`config.mk`:
```
export PLATFORM = asap7
export DESIGN_NAME = fetch_pc_unit_flat
export DESIGN_NICKNAME = d
export VERILOG_FILES = /design/src/rtl/fetch_pc_unit_if.sv /design/src/rtl/fetch_pc_unit.sv /design/src/flat_wrapper.sv
export SDC_FILE = /design/constraint.sdc
export NUM_CORES = 1
export LEC_CHECK = 0
export ABC_AREA = 1
export BUFFER_PORTS_ARGS = -buffer_cell BUFx2_ASAP7_75t_R
export CAP_MARGIN = 0
export CELL_PAD_IN_SITES_DETAIL_PLACEMENT = 1
export CELL_PAD_IN_SITES_GLOBAL_PLACEMENT = 2
export CORE_MARGIN = 1
export CORE_UTILIZATION = 35
export CORNER = BC
export CTS_CLUSTER_DIAMETER = 40
export DETAILED_ROUTE_END_ITERATION = 8
export MAX_ROUTING_LAYER = M5
export PLACE_DENSITY = 0.89
export SYNTH_ARGS = -nofsm -noshare
export SYNTH_HDL_FRONTEND = slang
export SYNTH_SLANG_ARGS = --single-unit
```
`constraint.sdc`:
```
# times in ps, capacitances in fF
create_clock -name clk -period 220 [get_ports clk]
set_input_delay 22 -clock clk [delete_from_list [all_inputs] [get_ports clk]]
set_output_delay 22 -clock clk [all_outputs]
set_load 2 [all_outputs]
```
`src/rtl/fetch_pc_unit_if.sv`:
```
`default_nettype none
// ============================================================================
//  Module   : fetch_pc_unit_if
//  Purpose  : Bundles the fetch PC unit's control inputs (hazard stall,
//             D-stage redirect, CP0 exception/eret) and its F-side IF/ID
//             payload outputs.
//  Modports : master - hazard unit / D stage / CP0 side (drives controls,
//                      receives F-side payload)
//             slave  - fetch_pc_unit itself
//  Signals  : stall, npc_valid, npc_target[31:0], D_is_branch,
//             D_branch_likely, D_branch_taken, exc_req, eret_req, epc[31:0]
//             -> F_PC[31:0], F_PC8[31:0], F_exc[4:0], F_BD, likely,
//             redirect_pending
//  Revision : 1.0 - initial release
// ============================================================================
interface fetch_pc_unit_if;
    logic        stall;
    logic        npc_valid;
    logic [31:0] npc_target;
    logic        D_is_branch;
    logic        D_branch_likely;
    logic        D_branch_taken;
    logic        exc_req;
    logic        eret_req;
    logic [31:0] epc;

    logic [31:0] F_PC;
    logic [31:0] F_PC8;
    logic [4:0]  F_exc;
    logic        F_BD;
    logic        likely;
    logic        redirect_pending;

    modport master (
        output stall, npc_valid, npc_target, D_is_branch, D_branch_likely,
               D_branch_taken, exc_req, eret_req, epc,
        input  F_PC, F_PC8, F_exc, F_BD, likely, redirect_pending
    );

    modport slave (
        input  stall, npc_valid, npc_target, D_is_branch, D_branch_likely,
               D_branch_taken, exc_req, eret_req, epc,
        output F_PC, F_PC8, F_exc, F_BD, likely, redirect_pending
    );
endinterface
`default_nettype wire

```
`src/rtl/fetch_pc_unit.sv`:
```
`default_nettype none
// ============================================================================
//  Module   : fetch_pc_unit
//  Purpose  : Fetch-stage PC generator. Holds the architectural fetch PC,
//             selects the next PC (exception > eret > stall > held redirect
//             > redirect > sequential) and produces the F-side IF/ID
//             payload. F_PC doubles as the instruction-memory address.
//  Ports    : clk   - system clock
//             reset - asynchronous, active-high reset
//             bus   - fetch_pc_unit_if.slave (controls in, F payload out)
//  Config   : FETCH_ADEL_CHECK_EN - when defined, F_exc flags misaligned or
//             out-of-range fetch addresses with EXC_ADEL; when undefined,
//             F_exc is tied to zero and no address checker is built.
//  Revision : 1.0 - initial release
// ============================================================================
module fetch_pc_unit #(
    parameter logic [31:0] RESET_PC   = 32'h0000_3000,
    parameter logic [31:0] HANDLER_PC = 32'h0000_4180,
    parameter logic [31:0] IM_BASE    = 32'h0000_3000,
    parameter logic [31:0] IM_LIMIT   = 32'h0000_6FFC,
    parameter logic [4:0]  EXC_ADEL   = 5'd4
) (
    input  wire logic           clk,
    input  wire logic           reset,
    fetch_pc_unit_if.slave      bus
);

    typedef enum logic [0:0] {
        ST_RUN  = 1'b0,   // no redirect held
        ST_HOLD = 1'b1    // redirect captured during a stall, waiting
    } state_t;

    state_t      r_state;
    state_t      w_state_next;
    logic [31:0] r_pc;
    logic [31:0] w_pc_next;
    logic [31:0] r_pend_target;
    logic [31:0] w_pend_next;

    // ------------------------------------------------------------------
    // State / PC registers
    // ------------------------------------------------------------------
    always_ff @(posedge clk or posedge reset) begin
        if (reset) begin
            r_state       <= ST_RUN;
            r_pc          <= RESET_PC;
            r_pend_target <= 32'd0;
        end else begin
            r_state       <= w_state_next;
            r_pc          <= w_pc_next;
            r_pend_target <= w_pend_next;
        end
    end

    // ------------------------------------------------------------------
    // Next-PC selection
    // ------------------------------------------------------------------
    always_comb begin
        w_state_next = r_state;
        w_pc_next    = r_pc;
        w_pend_next  = r_pend_target;

        if (bus.exc_req) begin
            // Pipe flush: any held redirect belongs to squashed code.
            w_pc_next    = HANDLER_PC;
            w_state_next = ST_RUN;
            w_pend_next  = 32'd0;
        end else if (bus.eret_req) begin
            w_pc_next    = bus.epc;
            w_state_next = ST_RUN;
            w_pend_next  = 32'd0;
        end else if (bus.stall) begin
            // PC frozen; a redirect arriving now must not be lost because
            // npc_valid is only a one-cycle pulse. Latest one wins.
            if (bus.npc_valid) begin
                w_pend_next  = bus.npc_target;
                w_state_next = ST_HOLD;
            end
        end else if (r_state == ST_HOLD) begin
            // A fresh redirect is younger than the held one, so it wins.
            w_pc_next    = bus.npc_valid ? bus.npc_target : r_pend_target;
            w_state_next = ST_RUN;
        end else if (bus.npc_valid) begin
            w_pc_next    = bus.npc_target;
        end else begin
            w_pc_next    = r_pc + 32'd4;
        end
    end

    // ------------------------------------------------------------------
    // F-side payload
    // ------------------------------------------------------------------
    assign bus.F_PC             = r_pc;
    assign bus.F_PC8            = r_pc + 32'd8;
    assign bus.F_BD             = bus.D_is_branch & ~bus.exc_req & ~bus.eret_req;
    // Not-taken branch-likely: the delay slot being captured this cycle is
    // annulled, so IF/ID turns it into a bubble. Only meaningful when IF/ID
    // actually writes (no stall) and the pipe is not being flushed anyway.
    assign bus.likely           = bus.D_branch_likely & ~bus.D_branch_taken &
                                  ~bus.stall & ~bus.exc_req;
    assign bus.redirect_pending = (r_state == ST_HOLD);

`ifdef FETCH_ADEL_CHECK_EN
    logic w_adel;
    assign w_adel    = (r_pc[1:0] != 2'b00) || (r_pc < IM_BASE) || (r_pc > IM_LIMIT);
    assign bus.F_exc = w_adel ? EXC_ADEL : 5'd0;
`else
    // Address checking compiled out; the parameters are only referenced
    // here so the configuration stays uniform across both builds.
    logic w_unused_cfg;
    assign w_unused_cfg = ^{IM_BASE, IM_LIMIT, EXC_ADEL};
    assign bus.F_exc    = 5'd0;
`endif

endmodule
`default_nettype wire
```
`src/flat_wrapper.sv`:
```
// flat-port wrapper written by rule: the top's interface ports become plain ports
module fetch_pc_unit_flat 
#(
    parameter logic [31:0] RESET_PC   = 32'h0000_3000,
    parameter logic [31:0] HANDLER_PC = 32'h0000_4180,
    parameter logic [31:0] IM_BASE    = 32'h0000_3000,
    parameter logic [31:0] IM_LIMIT   = 32'h0000_6FFC,
    parameter logic [4:0]  EXC_ADEL   = 5'd4
)
  (clk, reset, bus_stall, bus_npc_valid, bus_npc_target, bus_D_is_branch, bus_D_branch_likely, bus_D_branch_taken, bus_exc_req, bus_eret_req, bus_epc, bus_F_PC, bus_F_PC8, bus_F_exc, bus_F_BD, bus_likely, bus_redirect_pending);
  fetch_pc_unit_if bus_i ();
  input  wire logic clk;
  input  wire logic reset;
  input wire logic [$bits(bus_i.stall)-1:0] bus_stall;
  input wire logic [$bits(bus_i.npc_valid)-1:0] bus_npc_valid;
  input wire logic [$bits(bus_i.npc_target)-1:0] bus_npc_target;
  input wire logic [$bits(bus_i.D_is_branch)-1:0] bus_D_is_branch;
  input wire logic [$bits(bus_i.D_branch_likely)-1:0] bus_D_branch_likely;
  input wire logic [$bits(bus_i.D_branch_taken)-1:0] bus_D_branch_taken;
  input wire logic [$bits(bus_i.exc_req)-1:0] bus_exc_req;
  input wire logic [$bits(bus_i.eret_req)-1:0] bus_eret_req;
  input wire logic [$bits(bus_i.epc)-1:0] bus_epc;
  output wire logic [$bits(bus_i.F_PC)-1:0] bus_F_PC;
  output wire logic [$bits(bus_i.F_PC8)-1:0] bus_F_PC8;
  output wire logic [$bits(bus_i.F_exc)-1:0] bus_F_exc;
  output wire logic [$bits(bus_i.F_BD)-1:0] bus_F_BD;
  output wire logic [$bits(bus_i.likely)-1:0] bus_likely;
  output wire logic [$bits(bus_i.redirect_pending)-1:0] bus_redirect_pending;
  assign bus_i.stall = bus_stall;
  assign bus_i.npc_valid = bus_npc_valid;
  assign bus_i.npc_target = bus_npc_target;
  assign bus_i.D_is_branch = bus_D_is_branch;
  assign bus_i.D_branch_likely = bus_D_branch_likely;
  assign bus_i.D_branch_taken = bus_D_branch_taken;
  assign bus_i.exc_req = bus_exc_req;
  assign bus_i.eret_req = bus_eret_req;
  assign bus_i.epc = bus_epc;
  assign bus_F_PC = bus_i.F_PC;
  assign bus_F_PC8 = bus_i.F_PC8;
  assign bus_F_exc = bus_i.F_exc;
  assign bus_F_BD = bus_i.F_BD;
  assign bus_likely = bus_i.likely;
  assign bus_redirect_pending = bus_i.redirect_pending;
  fetch_pc_unit #(.RESET_PC(RESET_PC), .HANDLER_PC(HANDLER_PC), .IM_BASE(IM_BASE), .IM_LIMIT(IM_LIMIT), .EXC_ADEL(EXC_ADEL)) u_core (.clk(clk), .reset(reset), .bus(bus_i));
endmodule
```
==> results.yml, run 1 <==
sta:
  final_hold_viol_count: 0
  timing.hold.ws_ps: 1.30
  relSlewSlack_pct: 47.9
  min_period_ps: 255
  worst_pin_slew_ps: 167
  rsz0062_at_grt: "true"
  slew_viol_final: 0
  fmax_mhz: 3920
  clock_skew_ps: 3.26
  final-setup-viol-count: 24
  timing.final.ws_setup_ps: -34.9
  min_period_over_period_pct: 116
worst_setup_path:
  r2r-end: "u_core.bus.F_PC[10]"
  crit_type: "reg2out"
  crit_fanout: 4
  critical_path_buf_inv_count: 1
  endpoint_kind: "primary output"
  worstPathCellList: "NOR2x1 > NAND2x1 > NOR2x2 > AND2x4 > NAND2x2 > NOR2x1 > XOR2x2 > BUFx3"
  reg2regPathDepth: 10
  crit_slowest_cell: "DFFASRHQNx1"
  crit_arrival_ps: 233
  cp.required_ps: 198
  cpMostUsedCell: "NOR2x1"
  critPathMaxStageDelay_ps: 49
  cp_top_family: "simple AND/OR/NAND/NOR gates"
  rr_startpoint: "u_core.bus.F_PC[6]"
  startpoint_type: "flop"
  rrSetupSlack_ps: 0.6
  cp_num_cells: 8
drt:
  vias: 7471
  drc: 0
  dr.pass1.iters: 4
  viasPerCell: 6.81
  drt_iter0_drc: 132
  m3_length_um: 1320
  m2_length_um: 1030
  m4_length_um: 220
  drt-total-wl_um: 2660
  ant_nets: 0
  wl_per_cell_um: 2.42
clock_network:
  cts_sinks: 65
  cts_tree: "built"
  h-tree-depth: 3
  path_clk_slew_ps: 18
  clk-insertion-delay-late_ps: 48
  cts_buffer_depth: 2
  cts_buffers: 9
  root_buffer: "BUFx4"
layout:
  drive_gt1_share_pct: 46.8
  n_fill_cell: 1648
  nets: 1053
  fin_area_um2: 114
  syn_to_final_growth_pct: 40.1
  regArea_um2: 24.6
  multiInputGateArea_um2: 51.9
  antennaDiodeCount: 0
yosys:
  ys.flop_type: "DFFASRHQNx1"
  async_flop_share_pct: 100
  yosysTopAreaCell: "DFFASRHQNx1"
  ys_types: 38
  syn_avg_cell_area_um2: 0.128
  yosys_warnings: 1
  synth-seq-cells: 65
  syn_area_um2: 81.3
  synth_top_area_share_pct: 30.3
  syn_inst: 634
  yosys-top-cells-area: "DFFASRHQNx1 30%, NOR2x1 7.6%, NAND2x1 6.3%, XOR2x2 6.1%, AO22x1 5.5%"
  synth-seq-area-share_pct: 30.3
placement:
  hpwl_um: 1850
  gp_congestion: 0.679
  io_buffers: 139
  placed_area_um2: 97.2
  pre_cts_slack_ps: 8.72
power_and_ir_drop:
  clkPwrFrac_pct: 30.5
  p_int_uw: 750
  p_per_area_nw_per_um2: 10600
  switching_power_uw: 457
  swShare_pct: 37.9
  power_frac_seq_pct: 28.2
  p_leak_nw: 61.7
  report.power.total_mw: 1.21
  combPwrFrac_pct: 41.3
  peakVddDrop_uv: 3760
worst_hold_path:
  min_from: "bus_epc[11]"
  hold_path_depth: 4
  hold_path_class: "in2reg"
  min_to: "u_core.bus.F_PC[11]"
global_routing:
  grt_use_total_pct: 13.1
  grt_pass1_vias: 6918
  use_m4_pct: 2.25
  grtUsagem2_pct: 23.7
  grt-ovfl-total: 0
  grt_max_degree: 83
  grt_pass1_wl_um: 3750
  gr-usage-m3_pct: 20.3
  busiest_layer: "M2"
die:
  rows: 56
  core_area_um2: 229
  ios: 145
  die_x_um: 17.2
  start_util_pct: 35.5
  die-area_um2: 297
  die_h_um: 17.2
job:
  max_cap_violations: 0
status:
  status: "finished with violations"
  violations: "setup timing"
logic make-up after synthesis:
family | share of synthesized area [%]
AO/OA/AOI/OAI | 29.9
XOR/XNOR | 6.33
buffers and inverters | 9.27
flip-flops | 30.3
other | 0.108
AND/OR/NAND/NOR | 24.1
metal layers:
layer | vias up | part of all wire, %
M7 | - | 0
M3 | 480 | 50
M6 | 0 | 0
M1 | 2723 | -
M4 | 107 | 8.3
M5 | 0 | 3.3
M2 | 4161 | 39
power by group through the flow:
stage | registers [mW] | clock network [mW] | logic, mW
2_1_floorplan | 0.353 | 0 | 0.287
3_3_place_gp | 0.351 | 0 | 0.407
3_5_place_dp | 0.352 | 0 | 0.408
4_1_cts | 0.340 | 0.370 | 0.477
5_1_grt | 0.341 | 0.384 | 0.517
6_report | 0.340 | 0.368 | 0.499
Yosys cell counts, types with 9 or more instances:
master       count
AO21x1          48
OAI22x1          9
DFFASRHQNx1     65
XOR2x2          31
OAI21x1         38
OA21x2          15
AND3x1          14
NOR2x1          71
NAND2x1         59
AO22x1          34
INVx1           77
AND2x2          16
BUFx2           32
AOI21x1         38
AO221x1         20
NOR2x2          14
state kept, by name, summed over array words and instances (netlist names):
| name | flops |
|---|---|
| u_core.bus.F_PC | 32 |
| u_core.bus.redirect_pending | 1 |
| u_core.r_pend_target | 32 |
placed cells by master, fill, tap and decap left out, drive strengths merged:
| cell | n |
|---|---|
| TIEHI | 65 |
| NOR2 | 85 |
| AND2 | 19 |
| TIELO | 5 |
| BUF | 328 |
| AOI21 | 38 |
| XOR2 | 32 |
| OR3 | 1 |
| OR2 | 1 |
| AO221 | 20 |
| OA211 | 1 |
| AO22 | 35 |
| NOR3 | 3 |
| DFFASRHQN | 65 |
| AO32 | 1 |
| OAI22 | 9 |
| OA21 | 15 |
| AOI221 | 1 |
| INV | 82 |
| AOI22 | 3 |
| AO21 | 48 |
| OR4 | 1 |
| NAND3 | 7 |
| AND3 | 14 |
| OAI21 | 38 |
| NAND2 | 67 |
| AND4 | 1 |
final cells by class:
type / instances / area share [%]
clock buffer: 15 / 1.56
clock inverter: 1 / 0.0640
inverter: 81 / 3.26
multi-input combinational: 440 / 45.5
sequential: 65 / 21.6
tap: 112 / 2.87
tie: 70 / 2.69
timing repair buffer: 313 / 22.4
tightest hold or removal path, cell delays in order:
cell and delay (ps):
BUFx2 10, BUFx2 13, OAI21x1 10, OAI22x1 6
stage by stage:
| stage | utilization, % | TNS (ps) | instances |
|---|---|---|---|
| 2_1_floorplan | - | 0 | 702 |
| 3_3_place_gp | 42.4 | 0 | 943 |
| 3_5_place_dp | 42.4 | 0 | 943 |
| 4_1_cts | 47.8 | -452 | 1067 |
| 5_1_grt | 49.7 | -649 | 1097 |
| 6_report | 49.7 | -521 | 1097 |
worst max-delay path by stage:
stage	start	end	slack [ps]
4_1_cts	u_core.bus.F_PC[12]	bus_F_PC8[29]	-33
2_1_floorplan	u_core.bus.F_PC[3]	bus_F_PC8[24]	12
3_5_place_dp	u_core.bus.F_PC[18]	bus_F_PC8[24]	9
5_1_grt	u_core.bus.F_PC[13]	bus_F_PC8[29]	-40
3_3_place_gp	u_core.bus.F_PC[18]	bus_F_PC8[24]	9
6_report	u_core.bus.F_PC[13]	bus_F_PC8[29]	-35
repair_timing:
| item | 4_1_cts | 5_1_grt |
|---|---|---|
| hold buffers | 63 | 4 |
| resized for setup | 52 | 33 |
| endpoints found under the hold margin | 60 | 4 |
| pin swaps | 30 | 46 |
| setup buffers | 45 | 27 |
| endpoints found under the setup margin | 24 | 31 |
(Power assumes the default switching activity.)
==> run 2, diff against run 1 <==
- PLACE_DENSITY: 0.89 -> unset
- PLACE_DENSITY_LB_ADDON: unset -> 0.1
==> results.yml, run 2 (same netlist as run 1, synthesis figures left out) <==
worst_setup_path:
  crit_type: "reg2out"
  worstPathCellList: "NOR2x1 > NAND2x1 > NOR2x2 > AND2x4 > NAND2x2 > NOR2x1 > XOR2x2 > BUFx3"
  startpoint_type: "flop"
  cpMostUsedCell: "NOR2x1"
  endpoint_kind: "primary output"
  cp.required_ps: 198
  crit_fanout: 4
  crit_arrival_ps: 233
  rrSetupSlack_ps: -4
  crit_slowest_cell: "DFFASRHQNx1"
  critPathMaxStageDelay_ps: 48
layout:
  syn_to_final_growth_pct: 37.1
  nets: 1038
  n_fill_cell: 1667
  final_common_cell: "BUFx2"
  drive_gt1_share_pct: 44.3
  final_cell_mix: "182 x BUFx2, 100 x BUFx3, 75 x INVx1, 65 x DFFASRHQNx1, 65 x TIEHIx1"
  antennaDiodeCount: 0
drt:
  wl_per_cell_um: 2.40
  drc: 0
  dr.pass1.iters: 4
  m3_length_um: 1250
  m4_length_um: 149
  m2_length_um: 1120
  drt-total-wl_um: 2600
  drt_iter0_drc: 109
  viasPerCell: 6.69
  ant_nets: 0
  vias: 7237
job:
  max_cap_violations: 0
sta:
  relSlewSlack_pct: 60.1
  final_hold_viol_count: 0
  fin_setup_tns_ps: -557
  min_period_ps: 255
  min_period_over_period_pct: 116
  rsz0062_at_grt: "true"
  timing.final.ws_setup_ps: -34.7
  slew_viol_final: 0
  final-setup-viol-count: 31
  fmax_mhz: 3930
  clock_skew_ps: 3.55
  timing.hold.ws_ps: 1.02
  worst_pin_slew_ps: 128
global_routing:
  grt_pass1_wl_um: 3930
  grt_pass1_vias: 7041
  grt-ovfl-total: 0
  grt_max_degree: 47
  grt_use_total_pct: 13.6
power_and_ir_drop:
  peakVddDrop_uv: 3390
  p_leak_nw: 59.3
  p_per_area_nw_per_um2: 10700
status:
  status: "finished with violations"
  violations: "setup timing"
die:
  ios: 145
  core_area_um2: 229
  start_util_pct: 35.5
  die_x_um: 17.2
  die-area_um2: 297
  rows: 56
  die_h_um: 17.2
clock_network:
  path_clk_slew_ps: 19
  cts_tree: "built"
  clk-insertion-delay-late_ps: 47
  cts_buffer_depth: 2
  h-tree-depth: 3
  cts_sinks: 65
  cts_buffers: 9
  root_buffer: "BUFx4"
placement:
  gp_congestion: 0.704
  io_buffers: 139
  hpwl_um: 1950
worst_hold_path:
  hold_path_class: "in2async"
[run 2: changes by cell type in the layout (fill, tap and decap cells not counted), sizes merged]
cell,delta
BUF,-16
[run 2: worst max-delay path, delay by kind of cell (launching register included)]
family / cells / cell delay, ps
AND/OR/NAND/NOR: 6 / 95
buffers and inverters: 1 / 13
flip-flops: 1 / 48
XOR/XNOR: 1 / 25
[run 2: per-layer routing]
| metal | up-vias | share of wire [%] | global-route usage [%] |
|---|---|---|---|
| M4 | 90 | 5.7 | 1.66 |
| M6 | 0 | 0 | - |
| M2 | 4094 | 43 | 25.9 |
| M5 | 0 | 3.2 | 2.72 |
| M7 | - | 0 | - |
| M1 | 2696 | - | - |
| M3 | 357 | 48 | 20.8 |
[run 2: repair_timing]
item                       4_1_cts  5_1_grt
setup buffers                   37       18
gates resized for setup         40       24
setup endpoints to repair       24       25
pin swaps                       32       25
hold buffers                    65        0
hold endpoints to repair        46        0
[run 2: final timing paths]
path | startpoint | end | cells past startpoint
worst max-delay path | u_core.bus.F_PC[11] | bus_F_PC8[29] | 8
worst min-delay path | reset | u_core.bus.F_PC[29] | 2
worst max register to register | u_core.bus.F_PC[8] | u_core.bus.F_PC[29] | 10
worst min register to register | u_core.bus.F_PC[1] | u_core.bus.F_PC[1] | 1
max in group asynchronous | reset | u_core.r_pend_target[2] | 3
min in group clk | bus_npc_target[7] | u_core.r_pend_target[7] | 3
[run 2: cell type report]
type	instances	area (um2)	share of cell area, %
Inverter	81	3.66	3.28
Sequential cell	65	24.6	22.1
Clock inverter	1	0.0875	0.0784
Tie cell	70	3.06	2.75
Tap cell	112	3.27	2.93
Clock buffer	14	1.75	1.57
Timing Repair Buffer	298	24.4	21.8
Multi-Input combinational cell	440	50.7	45.5
[run 2: metrics by stage]
| stage | worst slack (ps) | std cells | util, % | total power, mW | cell area (um2) |
|---|---|---|---|---|---|
| 2_1_floorplan | 12.0 | 702 | - | 0.640 | 84.3 |
| 4_1_cts | -35.1 | 1063 | 47.5 | 1.18 | 109 |
| 3_5_place_dp | 9.23 | 946 | 42.5 | 0.766 | 97.5 |
| 6_report | -34.7 | 1081 | 48.6 | 1.19 | 112 |
| 3_3_place_gp | 9.66 | 946 | 42.5 | 0.763 | 97.5 |
| 5_1_grt | -40.4 | 1081 | 48.6 | 1.23 | 112 |
[run 2: report_power, final]
group / internal, mW / total, mW / leakage (nW) / switching [mW]
Clock: 0.197 / 0.367 / 1.48 / 0.169
Combinational: 0.226 / 0.480 / 50.9 / 0.254
Sequential: 0.317 / 0.341 / 6.89 / 0.0240
Total: 0.740 / 1.19 / 59.3 / 0.447
